**config.mk**
```make
export PLATFORM = ihp-sg13g2
export DESIGN_NAME = trng_health_gate
export DESIGN_NICKNAME = d
export VERILOG_FILES = /design/src/rtl/trng_pkg.sv /design/src/rtl/trng_sync_fifo.sv /design/src/rtl/trng_health_gate.sv
export SDC_FILE = /design/constraint.sdc
export NUM_CORES = 1
export LEC_CHECK = 0
export ABC_AREA = 1
export BUFFER_PORTS_ARGS = -buffer_cell sg13g2_buf_4
export CAP_MARGIN = 5
export CORE_MARGIN = 20
export CORE_UTILIZATION = 50
export CTS_CLUSTER_DIAMETER = 50
export DETAILED_ROUTE_END_ITERATION = 7
export PLACE_DENSITY = 0.78
export RECOVER_POWER = 50
export SLEW_MARGIN = 20
export SYNTH_ARGS = -nofsm -noshare
export SYNTH_HDL_FRONTEND = slang
export SYNTH_SLANG_ARGS = --single-unit
```
**constraint.sdc**
```tcl
create_clock -name clk -period 1.85 [get_ports clk]
set_clock_uncertainty 0.05 [all_clocks]
set_input_delay 0.0925 -clock clk [delete_from_list [all_inputs] [get_ports clk]]
set_output_delay 0.0925 -clock clk [all_outputs]
set_load 0.03 [all_outputs]
```
**src/rtl/trng_pkg.sv**
```systemverilog
// Shared state encoding and default cutoffs for the
// TRNG health gate.
package trng_pkg;

  localparam logic [1:0] ST_STARTUP = 2'd0;
  localparam logic [1:0] ST_RUN     = 2'd1;
  localparam logic [1:0] ST_FAIL    = 2'd2;

  localparam int RCT_CUTOFF_DEF = 4;
  localparam int APT_WINDOW_DEF = 64;
  localparam int APT_CUTOFF_DEF = 6;
  localparam int FIFO_DEPTH_DEF = 4;

  typedef struct packed {
    logic rct;
    logic apt;
  } trip_t;

endpackage

```
**src/rtl/trng_sync_fifo.sv**
```systemverilog
// Small synchronous FIFO with flush; a push into a
// full FIFO succeeds when a pop happens in the same cycle.
module trng_sync_fifo #(
  parameter int WIDTH = 8,
  parameter int DEPTH = 4
) (
  input  logic             clk,
  input  logic             rst_n,
  input  logic             push,
  input  logic             pop,
  input  logic             flush,
  input  logic [WIDTH-1:0] wdata,
  output logic [WIDTH-1:0] rdata,
  output logic             full,
  output logic             empty
);

  localparam int AW = (DEPTH > 1) ? $clog2(DEPTH) : 1;
  localparam logic [AW:0] FULL_CNT = DEPTH[AW:0];

  logic [WIDTH-1:0] mem [DEPTH];
  logic [AW-1:0]    wr_ptr;
  logic [AW-1:0]    rd_ptr;
  logic [AW:0]      count;
  logic             do_push;
  logic             do_pop;

  assign full    = (count == FULL_CNT);
  assign empty   = (count == '0);
  assign do_pop  = pop && !empty;
  assign do_push = push && (!full || do_pop);
  assign rdata   = mem[rd_ptr];

  always_ff @(posedge clk or negedge rst_n) begin
    if (!rst_n) begin
      wr_ptr <= '0;
      rd_ptr <= '0;
      count  <= '0;
      for (int i = 0; i < DEPTH; i++) begin
        mem[i] <= '0;
      end
    end else if (flush) begin
      wr_ptr <= '0;
      rd_ptr <= '0;
      count  <= '0;
    end else begin
      if (do_push) begin
        mem[wr_ptr] <= wdata;
        wr_ptr      <= wr_ptr + 1'b1;
      end
      if (do_pop) begin
        rd_ptr <= rd_ptr + 1'b1;
      end
      unique case ({do_push, do_pop})
        2'b10:   count <= count + 1'b1;
        2'b01:   count <= count - 1'b1;
        default: count <= count;
      endcase
    end
  end

endmodule

```
**src/rtl/trng_health_gate.sv**
```systemverilog
// Online RCT/APT health tests on PRNG bytes, gating a
// small output FIFO behind a STARTUP/RUN/FAIL controller.
module trng_health_gate
  import trng_pkg::*;
#(
  parameter int RCT_CUTOFF = RCT_CUTOFF_DEF,
  parameter int APT_WINDOW = APT_WINDOW_DEF,
  parameter int APT_CUTOFF = APT_CUTOFF_DEF,
  parameter int FIFO_DEPTH = FIFO_DEPTH_DEF
) (
  input  logic       clk,
  input  logic       rst_n,
  input  logic [7:0] sample_in,
  input  logic       sample_valid,
  input  logic       clear_alarm,
  output logic [7:0] out_data,
  output logic       out_valid,
  input  logic       out_ready,
  output logic       alarm_rct,
  output logic       alarm_apt,
  output logic       overflow,
  output logic       healthy
);

  localparam int RW = $clog2(RCT_CUTOFF + 1);
  localparam int AW = $clog2(APT_CUTOFF + 1);
  localparam int WW = $clog2(APT_WINDOW + 1);

  localparam logic [RW-1:0] RCT_LIM = RW'(RCT_CUTOFF);
  localparam logic [AW-1:0] APT_LIM = AW'(APT_CUTOFF);
  localparam logic [WW-1:0] WIN_LIM = WW'(APT_WINDOW);

  logic [1:0]    state_q;
  logic [1:0]    state_d;
  logic [7:0]    last_q;
  logic [7:0]    ref_q;
  logic [7:0]    ref_d;
  logic [RW-1:0] rct_q;
  logic [RW-1:0] rct_d;
  logic [AW-1:0] apt_q;
  logic [AW-1:0] apt_d;
  logic [WW-1:0] win_q;
  logic [WW-1:0] win_d;
  logic          rct_alarm_q;
  logic          apt_alarm_q;
  logic          ovf_q;

  logic  testing;
  logic  active;
  logic  new_win;
  logic  alarm;
  logic  run_pass;
  logic  clear;
  trip_t trip;

  logic       fifo_push;
  logic       fifo_pop;
  logic       fifo_full;
  logic       fifo_empty;
  logic [7:0] fifo_rdata;

  assign testing = (state_q == ST_STARTUP) ||
                   (state_q == ST_RUN);
  assign active  = sample_valid && testing;
  assign new_win = (win_q == '0) || (win_q == WIN_LIM);

  // rct_q == 0 marks "no previous sample since reset/clear"
  always_comb begin
    rct_d = RW'(1);
    if (rct_q != '0 && sample_in == last_q) begin
      rct_d = (&rct_q) ? rct_q : rct_q + 1'b1;
    end
    ref_d = ref_q;
    apt_d = apt_q;
    win_d = win_q;
    if (new_win) begin
      ref_d = sample_in;
      apt_d = AW'(1);
      win_d = WW'(1);
    end else begin
      win_d = win_q + 1'b1;
      if (sample_in == ref_q && !(&apt_q)) begin
        apt_d = apt_q + 1'b1;
      end
    end
  end

  assign trip.rct = active && (rct_d >= RCT_LIM);
  assign trip.apt = active && (apt_d >= APT_LIM);
  assign alarm    = trip.rct || trip.apt;
  assign run_pass = active && !alarm &&
                    (state_q == ST_RUN);
  assign clear    = (state_q == ST_FAIL) && clear_alarm;

  assign out_valid = (state_q == ST_RUN) && !fifo_empty;
  assign out_data  = out_valid ? fifo_rdata : 8'h00;
  assign fifo_pop  = out_valid && out_ready;
  assign fifo_push = run_pass && (!fifo_full || fifo_pop);
  assign healthy   = (state_q == ST_RUN);
  assign alarm_rct = rct_alarm_q;
  assign alarm_apt = apt_alarm_q;
  assign overflow  = ovf_q;

  always_comb begin
    state_d = state_q;
    unique case (1'b1)
      state_q == ST_STARTUP: begin
        if (alarm) begin
          state_d = ST_FAIL;
        end else if (active && win_d == WIN_LIM) begin
          state_d = ST_RUN;
        end
      end
      state_q == ST_RUN: begin
        if (alarm) begin
          state_d = ST_FAIL;
        end
      end
      state_q == ST_FAIL: begin
        if (clear_alarm) begin
          state_d = ST_STARTUP;
        end
      end
      default: state_d = ST_STARTUP;
    endcase
  end

  always_ff @(posedge clk or negedge rst_n) begin
    if (!rst_n) begin
      state_q <= ST_STARTUP;
    end else begin
      state_q <= state_d;
    end
  end

  always_ff @(posedge clk or negedge rst_n) begin
    if (!rst_n) begin
      rct_q  <= '0;
      apt_q  <= '0;
      win_q  <= '0;
      ref_q  <= '0;
      last_q <= '0;
    end else if (clear) begin
      rct_q  <= '0;
      apt_q  <= '0;
      win_q  <= '0;
      ref_q  <= '0;
      last_q <= '0;
    end else if (active) begin
      rct_q  <= rct_d;
      apt_q  <= apt_d;
      win_q  <= win_d;
      ref_q  <= ref_d;
      last_q <= sample_in;
    end
  end

  always_ff @(posedge clk or negedge rst_n) begin
    if (!rst_n) begin
      rct_alarm_q <= 1'b0;
      apt_alarm_q <= 1'b0;
      ovf_q       <= 1'b0;
    end else if (clear) begin
      rct_alarm_q <= 1'b0;
      apt_alarm_q <= 1'b0;
      ovf_q       <= 1'b0;
    end else begin
      if (trip.rct) begin
        rct_alarm_q <= 1'b1;
      end
      if (trip.apt) begin
        apt_alarm_q <= 1'b1;
      end
      // dropped byte: full FIFO with no pop to make room
      if (run_pass && fifo_full && !fifo_pop) begin
        ovf_q <= 1'b1;
      end
    end
  end

  trng_sync_fifo #(
    .WIDTH (8),
    .DEPTH (FIFO_DEPTH)
  ) u_fifo (
    .clk   (clk),
    .rst_n (rst_n),
    .push  (fifo_push),
    .pop   (fifo_pop),
    .flush (alarm),
    .wdata (sample_in),
    .rdata (fifo_rdata),
    .full  (fifo_full),
    .empty (fifo_empty)
  );

endmodule
```
**ihp-sg13g2_excerpts/config.mk**
```make
# Some lines of ihp-sg13g2/config.mk
# The design's config.mk overrides what is set with ?=.
export DONT_USE_CELLS += \
sg13g2_lgcp_1 \
sg13g2_sighold \
sg13g2_slgcp_1 \
sg13g2_dfrbp_2
export CORE_MARGIN ?= 17.5
export PLACE_DENSITY ?= 0.65
export MIN_ROUTING_LAYER    ?= Metal2
export MAX_ROUTING_LAYER    ?= Metal5
```
**ihp-sg13g2_excerpts/tech.lef**
```lef
# Some lines of ihp-sg13g2/lef/sg13g2_tech.lef
LAYER Metal1
  TYPE ROUTING ;
  DIRECTION HORIZONTAL ;
  PITCH 0.42 ;
  WIDTH 0.16 ;
END Metal1
LAYER Metal2
  TYPE ROUTING ;
  DIRECTION VERTICAL ;
  PITCH 0.48 ;
  WIDTH 0.20 ;
END Metal2
LAYER Metal3
  TYPE ROUTING ;
  DIRECTION HORIZONTAL ;
  PITCH 0.42 ;
  WIDTH 0.20 ;
END Metal3
LAYER Metal4
  TYPE ROUTING ;
  DIRECTION VERTICAL ;
  PITCH 0.48 ;
  WIDTH 0.20 ;
END Metal4
LAYER Metal5
  TYPE ROUTING ;
  DIRECTION HORIZONTAL ;
  PITCH 0.42 ;
  WIDTH 0.20 ;
END Metal5
# Some lines of ihp-sg13g2/lef/sg13g2_stdcell.lef
SITE CoreSite
  CLASS CORE ;
  SIZE 0.48 BY 3.78 ;
END CoreSite
```
**ihp-sg13g2_excerpts/setRC.tcl**
```tcl
# Some lines of ihp-sg13g2/setRC.tcl
# Resistance in kohm and capacitance in pF, per um of wire. Final timing uses extracted values instead.
set_layer_rc -layer Metal2 -resistance 2.53519E-03 -capacitance 1.69121E-04
set_layer_rc -layer Metal3 -resistance 1.54329E-03 -capacitance 1.82832E-04
set_layer_rc -layer Metal4 -resistance 6.31424E-04 -capacitance 1.66454E-04
set_layer_rc -layer Metal5 -resistance 6.84051E-04 -capacitance 8.57431E-05
set_wire_rc -signal -resistance 2.07259E-03 -capacitance 1.73072E-04
set_wire_rc -clock -resistance 2.48603E-03 -capacitance 1.44812E-04
```
**ihp-sg13g2_excerpts/cells.lib**
```liberty
/* Parts of the Liberty data used for synthesis and timing (excerpt, values as in the source).
   Cells: for some kinds of gate, the type with the most instances after synthesis of the first run.
   It also covers part of the worst setup path after layout of the first run. Delay tables are given
   for some arcs of that path, cut to the rows and columns near its slews and loads. Of an arc's
   conditions, only those that set its delay on the path are kept. Other cells, attributes and
   tables are omitted. */
/* ihp-sg13g2/lib/sg13g2_stdcell_typ_1p20V_25C.lib */
library (sg13g2_stdcell_typ_1p20V_25C) {
  delay_model : table_lookup;
  capacitive_load_unit (1,pf);
  leakage_power_unit : "1pW";
  time_unit : "1ns";
  voltage_unit : "1V";
  nom_temperature : 25;
  nom_voltage : 1.2;
  operating_conditions (sg13g2_stdcell_typ_1p20V_25C) {
    process : 1;
    temperature : 25;
    voltage : 1.2;
  }
  lu_table_template (TIMING_DELAY_7x7ds1) {
    variable_1 : input_net_transition;
    variable_2 : total_output_net_capacitance;
  }
  cell (sg13g2_buf_4) {
    area : 14.5152;
    pin (X) {
      direction : "output";
      function : "A";
      max_capacitance : 1.2;
      timing () {
        related_pin : "A";
        timing_sense : positive_unate;
        timing_type : combinational;
        cell_rise (TIMING_DELAY_7x7ds1) {
          index_1 ("0.0186, 0.0966, 0.174");
          index_2 ("0.001, 0.0936");
          values ( \
            "0.0708627, 0.146472", \
            "0.112562, 0.189354", \
            "0.142069, 0.221334" \
          );
        }
      }
    }
    pin (A) {
      direction : "input";
      capacitance : 0.00370215;
    }
  }
  cell (sg13g2_dfrbpq_1) {
    area : 48.9888;
    cell_leakage_power : 510.516;
    pin (Q) {
      direction : "output";
      function : "IQ";
      max_capacitance : 0.3;
    }
    pin (CLK) {
      direction : "input";
      capacitance : 0.00276968;
    }
    pin (D) {
      direction : "input";
      capacitance : 0.00141962;
    }
    pin (RESET_B) {
      direction : "input";
      capacitance : 0.00508666;
    }
    ff (IQ,IQN) {
      clear : "RESET_B'";
      clocked_on : "CLK";
      next_state : "D";
    }
  }
  cell (sg13g2_dlygate4sd3_1) {
    area : 16.3296;
    pin (X) {
      direction : "output";
      function : "A";
      max_capacitance : 0.3;
      timing () {
        related_pin : "A";
        timing_sense : positive_unate;
        timing_type : combinational;
        cell_rise (TIMING_DELAY_7x7ds1) {
          index_1 ("0.0186, 0.0966");
          index_2 ("0.001, 0.0234");
          values ( \
            "0.345051, 0.422955", \
            "0.385669, 0.463611" \
          );
        }
      }
    }
    pin (A) {
      direction : "input";
      capacitance : 0.00150175;
    }
  }
  cell (sg13g2_inv_2) {
    area : 7.2576;
    pin (Y) {
      direction : "output";
      function : "!(A)";
      max_capacitance : 0.6;
      timing () {
        related_pin : "A";
        timing_sense : negative_unate;
        timing_type : combinational;
        cell_rise (TIMING_DELAY_7x7ds1) {
          index_1 ("0.0186, 0.0966, 0.174");
          index_2 ("0.001, 0.0468");
          values ( \
            "0.0178818, 0.0843021", \
            "0.0336635, 0.126716", \
            "0.0413265, 0.160105" \
          );
        }
      }
    }
    pin (A) {
      direction : "input";
      capacitance : 0.00567488;
    }
  }
  cell (sg13g2_nand2_1) {
    area : 7.2576;
    cell_leakage_power : 81.2456;
    pin (Y) {
      direction : "output";
      function : "!(A*B)";
      max_capacitance : 0.3;
      timing () {
        related_pin : "B";
        timing_sense : negative_unate;
        timing_type : combinational;
        cell_fall (TIMING_DELAY_7x7ds1) {
          index_1 ("0.0186, 0.0966, 0.174");
          index_2 ("0.001, 0.0234");
          values ( \
            "0.0350609, 0.128175", \
            "0.0596944, 0.16506", \
            "0.0739712, 0.196359" \
          );
        }
      }
    }
    pin (A) {
      direction : "input";
      capacitance : 0.00288593;
    }
    pin (B) {
      direction : "input";
      capacitance : 0.00297812;
    }
  }
  cell (sg13g2_nor3_2) {
    area : 16.3296;
    pin (Y) {
      direction : "output";
      function : "!(A+B+C)";
      max_capacitance : 0.6;
      timing () {
        related_pin : "C";
        timing_sense : negative_unate;
        timing_type : combinational;
        cell_rise (TIMING_DELAY_7x7ds1) {
          index_1 ("0.0186, 0.0966, 0.174, 0.3294");
          index_2 ("0.001, 0.0468");
          values ( \
            "0.0462979, 0.253526", \
            "0.0695274, 0.282839", \
            "0.0837911, 0.313448", \
            "0.103388, 0.372808" \
          );
        }
      }
    }
    pin (A) {
      direction : "input";
      capacitance : 0.00575969;
    }
    pin (B) {
      direction : "input";
      capacitance : 0.0057518;
    }
    pin (C) {
      direction : "input";
      capacitance : 0.00557185;
    }
  }
  cell (sg13g2_o21ai_1) {
    area : 9.072;
    cell_leakage_power : 126.64;
    pin (Y) {
      direction : "output";
      function : "!((A1+A2)*B1)";
      max_capacitance : 0.3;
      timing () {
        related_pin : "B1";
        timing_sense : negative_unate;
        timing_type : combinational;
        when : "(!A1 * A2)";
        cell_rise (TIMING_DELAY_7x7ds1) {
          index_1 ("0.0186, 0.0966");
          index_2 ("0.001, 0.0234");
          values ( \
            "0.0262113, 0.103863", \
            "0.049992, 0.147256" \
          );
        }
      }
    }
    pin (A1) {
      direction : "input";
      capacitance : 0.00337155;
    }
    pin (A2) {
      direction : "input";
      capacitance : 0.0033406;
    }
    pin (B1) {
      direction : "input";
      capacitance : 0.00320963;
    }
  }
  cell (sg13g2_xnor2_1) {
    area : 14.5152;
    pin (Y) {
      direction : "output";
      function : "!(A^B)";
      max_capacitance : 0.3;
      timing () {
        related_pin : "A";
        timing_sense : positive_unate;
        timing_type : combinational;
        when : "B";
        cell_rise (TIMING_DELAY_7x7ds1) {
          index_1 ("0.0186, 0.0966");
          index_2 ("0.001, 0.0234");
          values ( \
            "0.0729248, 0.140903", \
            "0.10391, 0.172873" \
          );
        }
      }
    }
    pin (A) {
      direction : "input";
      capacitance : 0.00562179;
    }
    pin (B) {
      direction : "input";
      capacitance : 0.00508831;
    }
  }
}
```
=== Cells and area after synthesis of the first run, for the excerpt's cell types ===
{| class="wikitable"
|+ Cells by type
! library cell !! number !! total area (µm²)
|-
| dfrbpq_1 || 73 || 3576.2
|-
| o21ai_1 || 71 || 644.1
|-
| nand2_1 || 69 || 500.8
|-
| xnor2_1 || 16 || 232.2
|-
| nor3_2 || 3 || 49.0
|-
| inv_2 || 2 || 14.5
|-
| buf_4 || 1 || 14.5
|-
| other types (20) || 198 || 1665.6
|-
| total || 433 || 6697.0
|}

=== Slew, load and delay along the final worst setup path of the first run ===
Loads are pin plus wire capacitance. Wire resistance can move a delay away from a plain table lookup.

* Kind: input to register
* Arrival at the input port: 0.0925 ns

{| class="wikitable"
|+ Arc by arc
! library cell !! arc !! edge in and out !! input wire delay (ns) !! slew at the input (ns) !! fanout !! output load (pF) !! arc delay (ns) !! arrival at the output (ns)
|-
| dlygate4sd3_1 || A -> X || rise -> rise || 0.0000 || 0.0000 || 1 || 0.0072 || 0.3570 || 0.4495
|-
| buf_4 || A -> X || rise -> rise || 0.0001 || 0.0493 || 5 || 0.0331 || 0.1134 || 0.5631
|-
| xnor2_1 || A -> Y || rise -> rise || 0.0005 || 0.0489 || 1 || 0.0036 || 0.0930 || 0.6566
|-
| nand2_1 || B -> Y || rise -> fall || 0.0000 || 0.0639 || 1 || 0.0060 || 0.0720 || 0.7286
|-
| nor2_2 || B -> Y || fall -> rise || 0.0000 || 0.0530 || 3 || 0.0150 || 0.0862 || 0.8148
|-
| nand3_1 || C -> Y || rise -> fall || 0.0003 || 0.0812 || 3 || 0.0143 || 0.1606 || 0.9758
|-
| nor3_2 || C -> Y || fall -> rise || 0.0001 || 0.1412 || 1 || 0.0069 || 0.1063 || 1.0821
|-
| nor2_2 || A -> Y || rise -> fall || 0.0001 || 0.0952 || 1 || 0.0060 || 0.0581 || 1.1403
|-
| nand2_2 || A -> Y || fall -> rise || 0.0000 || 0.0347 || 2 || 0.0092 || 0.0370 || 1.1772
|-
| nand4_1 || A -> Y || rise -> fall || 0.0001 || 0.0414 || 2 || 0.0124 || 0.1569 || 1.3343
|-
| inv_2 || A -> Y || fall -> rise || 0.0001 || 0.1706 || 2 || 0.0109 || 0.0664 || 1.4007
|-
| nand2_2 || A -> Y || rise -> fall || 0.0000 || 0.0527 || 4 || 0.0245 || 0.0930 || 1.4937
|-
| nor3_2 || C -> Y || fall -> rise || 0.0003 || 0.0900 || 3 || 0.0198 || 0.1548 || 1.6488
|-
| buf_2 || A -> X || rise -> rise || 0.0004 || 0.1596 || 1 || 0.0148 || 0.1349 || 1.7841
|-
| buf_8 || A -> X || rise -> rise || 0.0003 || 0.0454 || 8 || 0.0384 || 0.0834 || 1.8677
|-
| nand2_1 || A -> Y || rise -> fall || 0.0005 || 0.0324 || 1 || 0.0081 || 0.0652 || 1.9334
|-
| o21ai_1 || B1 -> Y || fall -> rise || 0.0001 || 0.0581 || 1 || 0.0020 || 0.0424 || 1.9758
|}

* Arrival time: 1.9758 ns
* Required time: 2.0101 ns
* Setup slack: 0.0343 ns

==> results of run 1 <==
[tightest hold or removal path, cell delays in order]
cell     delay, ns
buf_4         0.06
nand2_1       0.07
nor2_1        0.07
xnor2_1       0.07
nor2_1        0.03
[state kept, by name (all words and copies together), names as in the netlist, 2 cells and up]
signal / count
ref_q: 8
u_fifo.rd_ptr: 2
win_q: 7
u_fifo.mem: 32
state_q: 2
u_fifo.wr_ptr: 2
u_fifo.count: 3
rct_q: 3
last_q: 8
apt_q: 3
[synthesized netlist by cell type]
master	instances
dfrbpq_1	73
o21ai_1	71
nand2_1	69
inv_1	60
a21oi_1	36
nor2_1	22
nor3_1	16
xnor2_1	16
nand3_1	12
a21o_1	10
buf_1	7
nand2_2	6
nand2b_1	5
nand4_1	4
nor4_1	4
and3_1	3
buf_8	3
nor2_2	3
nor3_2	3
inv_2	2
nand3b_1	2
a221oi_1	1
and2_1	1
buf_2	1
buf_4	1
nor2b_1	1
xor2_1	1
[power groups by stage]
stage	sequential, mW	clock [mW]	combinational (mW)
after CTS	3.09	1.10	1.64
after global placement	3.09	0	1.56
after floorplan	3.06	0	1.08
final	3.09	1.09	1.69
after global routing	3.12	1.16	1.89
after detailed placement	3.11	0	1.61
[stage by stage]
step | setup slack, ns | power (mW) | cell area (µm²) | utilization, % | hold WS [ns]
after floorplan | 0.0846 | 4.15 | 6700 | - | 0.135
after global placement | -0.00308 | 4.65 | 7240 | 57.3 | 0.225
final | 0.0343 | 5.87 | 8010 | 63.4 | 0.0492
after detailed placement | -0.0251 | 4.72 | 7240 | 57.3 | 0.229
after global routing | -0.0713 | 6.18 | 8010 | 63.4 | 0.0527
after CTS | 0.0357 | 5.83 | 7860 | 62.3 | 0.0377
[metal layers]
| layer | vias to the layer above | wire (µm) | GRT usage (%) |
|---|---|---|---|
| Metal1 | 1697 | - | - |
| Metal2 | 1472 | 6780 | 19.1 |
| Metal4 | 2 | 469 | 0 |
| Metal3 | 91 | 5170 | 10.9 |
| Metal5 | - | 4 | 0 |
[logic make-up (layout without fill, tap and decap cells)]
kind of cell	count (synthesis)	count (layout)	share of synthesized area, %
AO/OA/AOI/OAI	118	118	16.6
AND/OR/NAND/NOR	151	151	19.0
flip-flops	73	73	53.4
buffers and inverters	74	179	7.26
XOR/XNOR	17	17	3.68
[what timing repair did]
action,in CTS,in global routing
pin swaps,1,9
setup buffers,2,15
resized for setup,0,21
setup endpoints to repair,1,33
hold buffers,11,0
endpoints found under the hold margin,39,0
[final timing paths]
kind                                           endpoint                 start  depth (start not counted)  slack (ns)
min in group asynchronous    u_fifo.mem[25]$_DFFE_PN0P_                 rst_n                          2        0.33
max reg2reg                  u_fifo.mem[11]$_DFFE_PN0P_  ref_q[7]$_DFFE_PN0P_                         15        0.06
min                        u_fifo.rd_ptr[1]$_DFFE_PN0P_             out_ready                          5        0.05
max in group asynchronous    u_fifo.mem[14]$_DFFE_PN0P_                 rst_n                          5        0.72
max                          u_fifo.mem[11]$_DFFE_PN0P_          sample_in[2]                         17        0.03
min reg2reg                        win_q[3]$_DFFE_PN0P_  win_q[3]$_DFFE_PN0P_                          2        0.24
[layout make-up]
| cell class | instances | area, µm² | area share, % |
|---|---|---|---|
| Clock inverter | 7 | 38.1 | 0.476 |
| Sequential cell | 73 | 3580 | 44.7 |
| Timing Repair Buffer | 93 | 991 | 12.4 |
| Inverter | 62 | 341 | 4.26 |
| Multi-Input combinational cell | 286 | 2670 | 33.3 |
| Clock buffer | 17 | 392 | 4.89 |
==> impl_metrics.yaml, run 1 <==
power:
  pwr-share-comb_pct: 28.8
  intPower_mw: 4.22
  power.density_nw_per_um2: 732
  p_sw_share_pct: 28.1
  p_leak_nw: 345
  ir_drop_uv: 14900
  pwr-share-seq_pct: 52.6
  pwr-share-clk_pct: 18.6
  switchingPower_mw: 1.65
clocking:
  insertion_delay_ns: 0.33
  cts-root-buf: "buf_4"
  htreeDepth: 4
  cts.sinks: 73
  cts_inserted_buffers: 17
  clockBufferDepth: 2
  clk_pin_slew_worst_paths_ns: 0.03
  cts_tree: "done"
route:
  ant_nets: 0
  vias: 3262
  drt_first_iter_violations: 189
  drc: 0
  wl_per_cell_um: 23.1
  drt_wl_total_mm: 12.4
  routed_via_density: 6.06
  drtPass1Iterations: 4
synth:
  yosysUniqueCellTypes: 27
  yosysTopAreaCellShare_pct: 53.4
  syn_area_um2: 6700
  syn-num-nets: 446
  synth_area_leaders: "dfrbpq_1, o21ai_1, nand2_1"
  ys_seq_elements: 73
  yosys.area.top_type: "dfrbpq_1"
  synthCells: 433
  syn_area_per_cell_um2: 15.5
  yosys_warnings: 1
  seq_area_frac_synth_pct: 53.4
finish:
  diodes: 0
  final_cell_mix: "dfrbpq_1, o21ai_1, inv_1, nand2_1, buf_1"
  final_nets: 546
  area_growth_syn_to_layout_pct: 19.6
  instances_no_fill: 538
  fill_cells: 611
  drive_above_1_share_pct: 13.2
  layout_commonest_cell: "dfrbpq_1"
setup_path:
  crit_path_start_kind: "primary input"
  arrival_ns: 1.98
  endpoint_kind: "register"
  crit_slowest_cell: "dlygate4sd3_1"
  cp_cell_sequence: "dlygate4sd3_1, buf_4, xnor2_1, nand2_1, nor2_2, nand3_1, nor3_2, nor2_2, nand2_2, nand4_1, inv_2, nand2_2, nor3_2, buf_2, buf_8, nand2_1, o21ai_1"
  critPathBufInv: 5
  crit_fanout: 8
  slowest_delay_ns: 0.36
  cp_top_family: "simple AND/OR/NAND/NOR gates"
  crit_type: "primary input to register"
  cp.required_ns: 2.01
run_status:
  status: "complete, but fails checks"
  violations: "max-fanout violations"
run:
  drv_cap: 0
placed_design:
  hpwl_mm: 9.30
  place_inst: 487
  portBuffers: 25
  gp_congestion: 0.453
grt:
  track_usage_pct: 7.24
  grt_max_degree: 17
  grt_overflow_total: 0
  antenna_found_initial: 0
  grt_pass1_vias: 3230
  grt_pass1_wl_mm: 19.9
timing:
  final.period_utilization_pct: 98.1
  final.min_clock_period_ns: 1.82
  slew_headroom_pct: 89.7
  worst_slew_pin_slew_ns: 0.258
  drv_fanout: 1
  setup_viol: 0
  slew_viol_final: 0
  hold_viol_final: 0
  max_freq_mhz: 551
  tns_ns: 0
floorplanning:
  pin_count: 26
  core_area_um2: 12600
  tap_cells: 0
  fp-row-count: 29
  die_h_um: 156
  start_util_pct: 53.0
  dieArea_um2: 24300
  die_x_um: 156
hold_path:
  hold_path_class: "primary input to register"
(Power assumes the default switching activity.)
==> run 2, diff against run 1 <==
--- a/config.mk
+++ b/config.mk
@@ -16,2 +16,3 @@
 export RECOVER_POWER = 50
+export REMOVE_ABC_BUFFERS = 1
 export SLEW_MARGIN = 20
--- a/constraint.sdc
+++ b/constraint.sdc
@@ -4,2 +4,2 @@
 set_output_delay 0.0925 -clock clk [all_outputs]
-set_load 0.03 [all_outputs]
+set_load 0.05 [all_outputs]
==> impl_metrics.yaml, run 2 (synthesis results as in run 1) <==
finish:
  fill_cells: 579
  final_cell_mix: "dfrbpq_1, o21ai_1, inv_1, buf_1, nand2_1"
  final_nets: 556
  top_regs: "u_fifo.mem x32, last_q x8, ref_q x8"
  layout_commonest_cell: "dfrbpq_1"
  post-route-util_pct: 65.2
  drive_above_1_share_pct: 15.1
  area_growth_syn_to_layout_pct: 22.9
  largest-register: "u_fifo.mem"
  fin_area_um2: 8230
  diodes: 0
  largest_reg_flops: 32
route:
  ant_nets: 0
  metal3_length_mm: 5.29
  wl_per_cell_um: 22.7
  routed_via_density: 6.11
  wl_metal2_mm: 6.39
  wl_metal4_um: 740
  drc: 0
  drtPass1Iterations: 4
  drt_wl_total_mm: 12.4
  vias: 3346
  drt_first_iter_violations: 237
run_status:
  violations: "max-fanout violations"
  status: "complete, but fails checks"
grt:
  grt_pass1_vias: 3218
  grt_pass1_wl_mm: 19.2
  antenna_found_initial: 0
  grt_max_degree: 17
  track_usage_pct: 6.97
  grt_overflow_total: 0
floorplanning:
  dieArea_um2: 24300
  tap_cells: 0
  die_x_um: 156
  pin_count: 26
  fp-row-count: 29
  start_util_pct: 53.0
  core_area_um2: 12600
  die_h_um: 156
clocking:
  insertion_delay_ns: 0.34
  clk_pin_slew_worst_paths_ns: 0.03
  cts.sinks: 73
  cts_inserted_buffers: 17
  htreeDepth: 4
  cts-root-buf: "buf_4"
  clockBufferDepth: 2
  cts_tree: "done"
power:
  pwr-share-clk_pct: 18.0
  switchingPower_mw: 1.81
  p_leak_nw: 338
  pwr-share-comb_pct: 31.3
  power.density_nw_per_um2: 740
  intPower_mw: 4.29
  p_sw_share_pct: 29.6
  pwr-share-seq_pct: 50.8
  ir_drop_uv: 20400
placed_design:
  post-place-ws_ns: 0.0558
  hpwl_mm: 8.76
  dpl_cell_area_um2: 7250
  gp_congestion: 0.468
  portBuffers: 25
timing:
  setup_viol: 0
  rsz0062_at_grt: "yes"
  max_freq_mhz: 552
  hold_viol_final: 0
  worst_slew_pin_slew_ns: 0.250
  slew_headroom_pct: 90.0
  final.period_utilization_pct: 97.9
  final.min_clock_period_ns: 1.81
  drv_fanout: 1
  tns_ns: 0
  fin_ws_ns: 0.0383
  slew_viol_final: 0
setup_path:
  crit_fanout: 8
  cp.required_ns: 2.01
  arrival_ns: 1.97
  crit_path_start_kind: "primary input"
  crit_type: "primary input to register"
  endpoint_kind: "register"
run:
  drv_cap: 0
hold_path:
  hold_path_class: "primary input to register"
run 2: worst max-delay path, cell delays in order:
cell and delay (ns):
dlygate4sd3_1 0.38, buf_8 0.09, xnor2_1 0.07, nand2_1 0.08, nor2_2 0.10, nand3_1 0.16, nor3_2 0.13, nor2_2 0.05
nand2_2 0.04, nand4_1 0.14, inv_2 0.08, nand2_2 0.09, buf_2 0.10, nor3_2 0.11, buf_8 0.12, buf_16 0.08
nand2_2 0.04, o21ai_1 0.04
run 2: final cells by class:
| type | instances | area [µm²] | share of cell area, % |
|---|---|---|---|
| inverters | 62 | 343 | 4.16 |
| multi-input cells | 286 | 2700 | 32.8 |
| clock buffers | 17 | 392 | 4.76 |
| flip-flops and latches | 73 | 3580 | 43.5 |
| clock inverters | 7 | 38.1 | 0.463 |
| repair buffers | 103 | 1180 | 14.4 |
run 2: routing by layer:
metal,GRT usage [%],part of all wire (%),up-vias
Metal2,17.3,51,1489
Metal4,0.400,5.9,6
Metal3,10.9,42,139
Metal5,0,0.16,-
Metal1,-,-,1712
run 2: path summary, 6_finish.rpt:
check,startpoint,to,slack [ns],cells after the start
max in group asynchronous,rst_n,u_fifo.rd_ptr[1]$_DFFE_PN0P_,0.88,4
max,sample_in[1],u_fifo.mem[25]$_DFFE_PN0P_,0.04,18
max reg2reg,ref_q[1]$_DFFE_PN0P_,u_fifo.mem[25]$_DFFE_PN0P_,0.05,16
min,sample_in[3],u_fifo.mem[11]$_DFFE_PN0P_,0.11,4
min in group asynchronous,rst_n,win_q[5]$_DFFE_PN0P_,0.30,2
min reg2reg,win_q[3]$_DFFE_PN0P_,win_q[3]$_DFFE_PN0P_,0.24,2
run 2: power groups by stage:
stage	Sequential, mW	Clock, mW	Combinational [mW]
floorplan	3.09	0	1.13
global placement	3.09	0	1.69
detailed placement	3.11	0	1.73
CTS	3.09	1.11	1.77
global route	3.13	1.16	2.10
finish	3.09	1.10	1.91
run 2: what timing repair did:
| item | 4_1_cts | 5_1_grt |
|---|---|---|
| endpoints found under the hold margin | 42 | 0 |
| hold buffers | 11 | 0 |
| gates resized for setup | 0 | 38 |
| setup buffers | 0 | 27 |
| endpoints found under the setup margin | 0 | 35 |
run 2: per-stage QoR:
| stage | instances | power [mW] | hold slack (ns) |
|---|---|---|---|
| after detailed placement | 486 | 4.84 | 0.229 |
| after floorplan | 421 | 4.22 | 0.135 |
| after CTS | 521 | 5.97 | 0.120 |
| after global placement | 486 | 4.78 | 0.226 |
| final | 548 | 6.10 | 0.106 |
| after global routing | 548 | 6.39 | 0.0958 |
==> run 3, diff against run 2 <==
Settings changed: CORE_MARGIN 20 to default, SYNTH_HIERARCHICAL from default to 1.
==> impl_metrics.yaml, run 3 <==
route:
  drt_first_iter_violations: 279
  drt_wl_total_mm: 12.4
  metal3_length_mm: 5.11
  wl_metal2_mm: 6.84
  wl_metal4_um: 480
  drc: 0
  ant_nets: 0
  drtPass1Iterations: 4
  vias: 3311
  routed_via_density: 6.04
  wl_per_cell_um: 22.7
grt:
  grt_pass1_wl_mm: 20.1
  grt_pass1_vias: 3283
  grt_max_degree: 17
  track_usage_pct: 7.45
  grt_overflow_total: 0
  antenna_found_initial: 0
timing:
  setup_viol: 13
  rsz0062_at_grt: "yes"
  worst_slew_pin_slew_ns: 0.259
  hold_viol_final: 0
  slew_headroom_pct: 89.7
  drv_fanout: 1
  fin_ws_ns: -0.0451
  max_freq_mhz: 528
  slew_viol_final: 0
  holdWs_ns: 0.0711
  final.period_utilization_pct: 102
  final.min_clock_period_ns: 1.90
setup_path:
  crit_type: "primary input to register"
  arrival_ns: 2.04
  slowest_delay_ns: 0.35
  timing.critical_path.mode_cell: "nand2_2"
  crit_path_start_kind: "primary input"
  endpoint_kind: "register"
  crit_fanout: 5
  cp.required_ns: 2.00
  critPathBufInv: 5
  cp_top_family: "simple AND/OR/NAND/NOR gates"
  cp_cell_sequence: "dlygate4sd3_1, buf_4, xnor2_1, nand2_2, nor2_2, nand3_1, nand2_1, nand2_2, nand2_2, nand3_1, nor3_2, nand2_2, nor2_2, buf_2, nand3_1, buf_4, buf_2, o21ai_1"
  crit_slowest_cell: "dlygate4sd3_1"
clocking:
  cts.sinks: 73
  insertion_delay_ns: 0.34
  clk_pin_slew_worst_paths_ns: 0.03
  cts-root-buf: "buf_4"
  htreeDepth: 4
  cts_tree: "done"
  clockBufferDepth: 2
  cts_inserted_buffers: 17
finish:
  final_nets: 556
  drive_above_1_share_pct: 16.1
  instances_no_fill: 548
  area_growth_syn_to_layout_pct: 18.1
  layout_commonest_cell: "nand2_1"
  top_regs: "u_fifo/mem x32, last_q x8, ref_q x8"
  diodes: 0
  final_cell_mix: "nand2_1, dfrbpq_1, inv_1, o21ai_1, buf_1"
  largest-register: "u_fifo/mem"
  largest_reg_flops: 32
  post-route-util_pct: 61.5
placed_design:
  place_inst: 500
  hpwl_mm: 9.21
  gp_congestion: 0.458
  portBuffers: 25
  post-place-ws_ns: -0.0547
synth:
  yosysUniqueCellTypes: 27
  yosys.area.top_type: "dfrbpq_1"
  yosysTopAreaCellShare_pct: 51.7
  synth_area_leaders: "dfrbpq_1, nand2_1, o21ai_1"
  yosysMostFrequentCell: "nand2_1"
  ys.flop_type: "dfrbpq_1"
  yosys_warnings: 4
  synth_commonest_cells: "nand2_1, dfrbpq_1, o21ai_1, inv_1, a21oi_1"
  ys_seq_elements: 73
  syn_area_um2: 6910
  synthCells: 448
  seq_area_frac_synth_pct: 51.7
  syn_area_per_cell_um2: 15.4
power:
  ir_drop_uv: 11700
  power.density_nw_per_um2: 721
  post-layout-total-power_mw: 5.88
  p_leak_nw: 372
floorplanning:
  die_h_um: 153
  dieArea_um2: 23300
  start_util_pct: 52.0
  tap_cells: 0
  fp-row-count: 30
  pin_count: 26
  core_area_um2: 13300
  die_x_um: 153
hold_path:
  hold_path_class: "primary input to register"
run_status:
  violations: "max-fanout violations, negative setup slack"
  status: "complete, but fails checks"
run:
  drv_cap: 0
==> run 3: worst min-delay path, cell delays in order <==
cell and delay, ns:
buf_4 0.06, inv_1 0.09, nor3_2 0.07, nor2b_1 0.08, nor2b_2 0.04
==> run 3: stage by stage <==
step                      instance area [µm²]  TNS, ns
after CTS                                7970        0
after global routing                     8170    -4.68
after detailed placement                 7350   -0.513
after global placement                   7350        0
final                                    8170   -0.224
after floorplan                          6660   -26.86
==> run 3: cell families (layout without fill, tap and decap cells) <==
| logic type | after synthesis | after routing | synth area share, % |
|---|---|---|---|
| and+or+nand+nor | 182 | 182 | 22.1 |
| DFF | 73 | 73 | 51.7 |
| xor gates and xnor gates | 16 | 16 | 3.36 |
| buffers and inverters | 72 | 172 | 8.24 |
| AOI/OAI and AO/OA | 105 | 105 | 14.5 |
==> run 3: timing repair <==
action | in CTS | in global routing
resized for setup | 1 | 28
setup buffers | 1 | 14
pin swaps | 1 | 19
endpoints found under the setup margin | 25 | 36
hold buffers | 10 | 0
endpoints found under the hold margin | 52 | 0
==> run 3: layer usage <==
metal,GRT usage [%],part of all wire (%),vias up
Metal5,0,0,-
Metal1,-,-,1720
Metal4,0.118,3.9,0
Metal3,10.9,41,87
Metal2,19.9,55,1504
==> run 3: area by class of cell <==
class	count	area [µm²]
fillers	681	5110
flip-flops and latches	73	3580
multi-input cells	303	2810
repair buffers	91	1030
clock buffers	17	392
inverters	57	316
clock inverters	7	38.1
==> run 3: report_power, final <==
group	total (mW)	internal (mW)	switching [mW]
Clock	1.10	0.663	0.434
Sequential	3.19	2.94	0.255
Combinational	1.60	0.682	0.914
==> run 3: worst paths after layout <==
path                       slack, ns                       from                            to  depth (start not counted)
max                            -0.05               sample_in[6]    u_fifo/mem[19]$_DFFE_PN0P_                         18
min reg2reg                     0.24  u_fifo/mem[2]$_DFFE_PN0P_     u_fifo/mem[2]$_DFFE_PN0P_                          2
max in group asynchronous       0.81                      rst_n  u_fifo/rd_ptr[1]$_DFFE_PN0P_                          4
max reg2reg                    -0.05       ref_q[6]$_DFFE_PN0P_    u_fifo/mem[19]$_DFFE_PN0P_                         16
min                             0.07               sample_valid          overflow$_DFFE_PN0P_                          5
min in group asynchronous       0.39                      rst_n          win_q[3]$_DFFE_PN0P_                          2
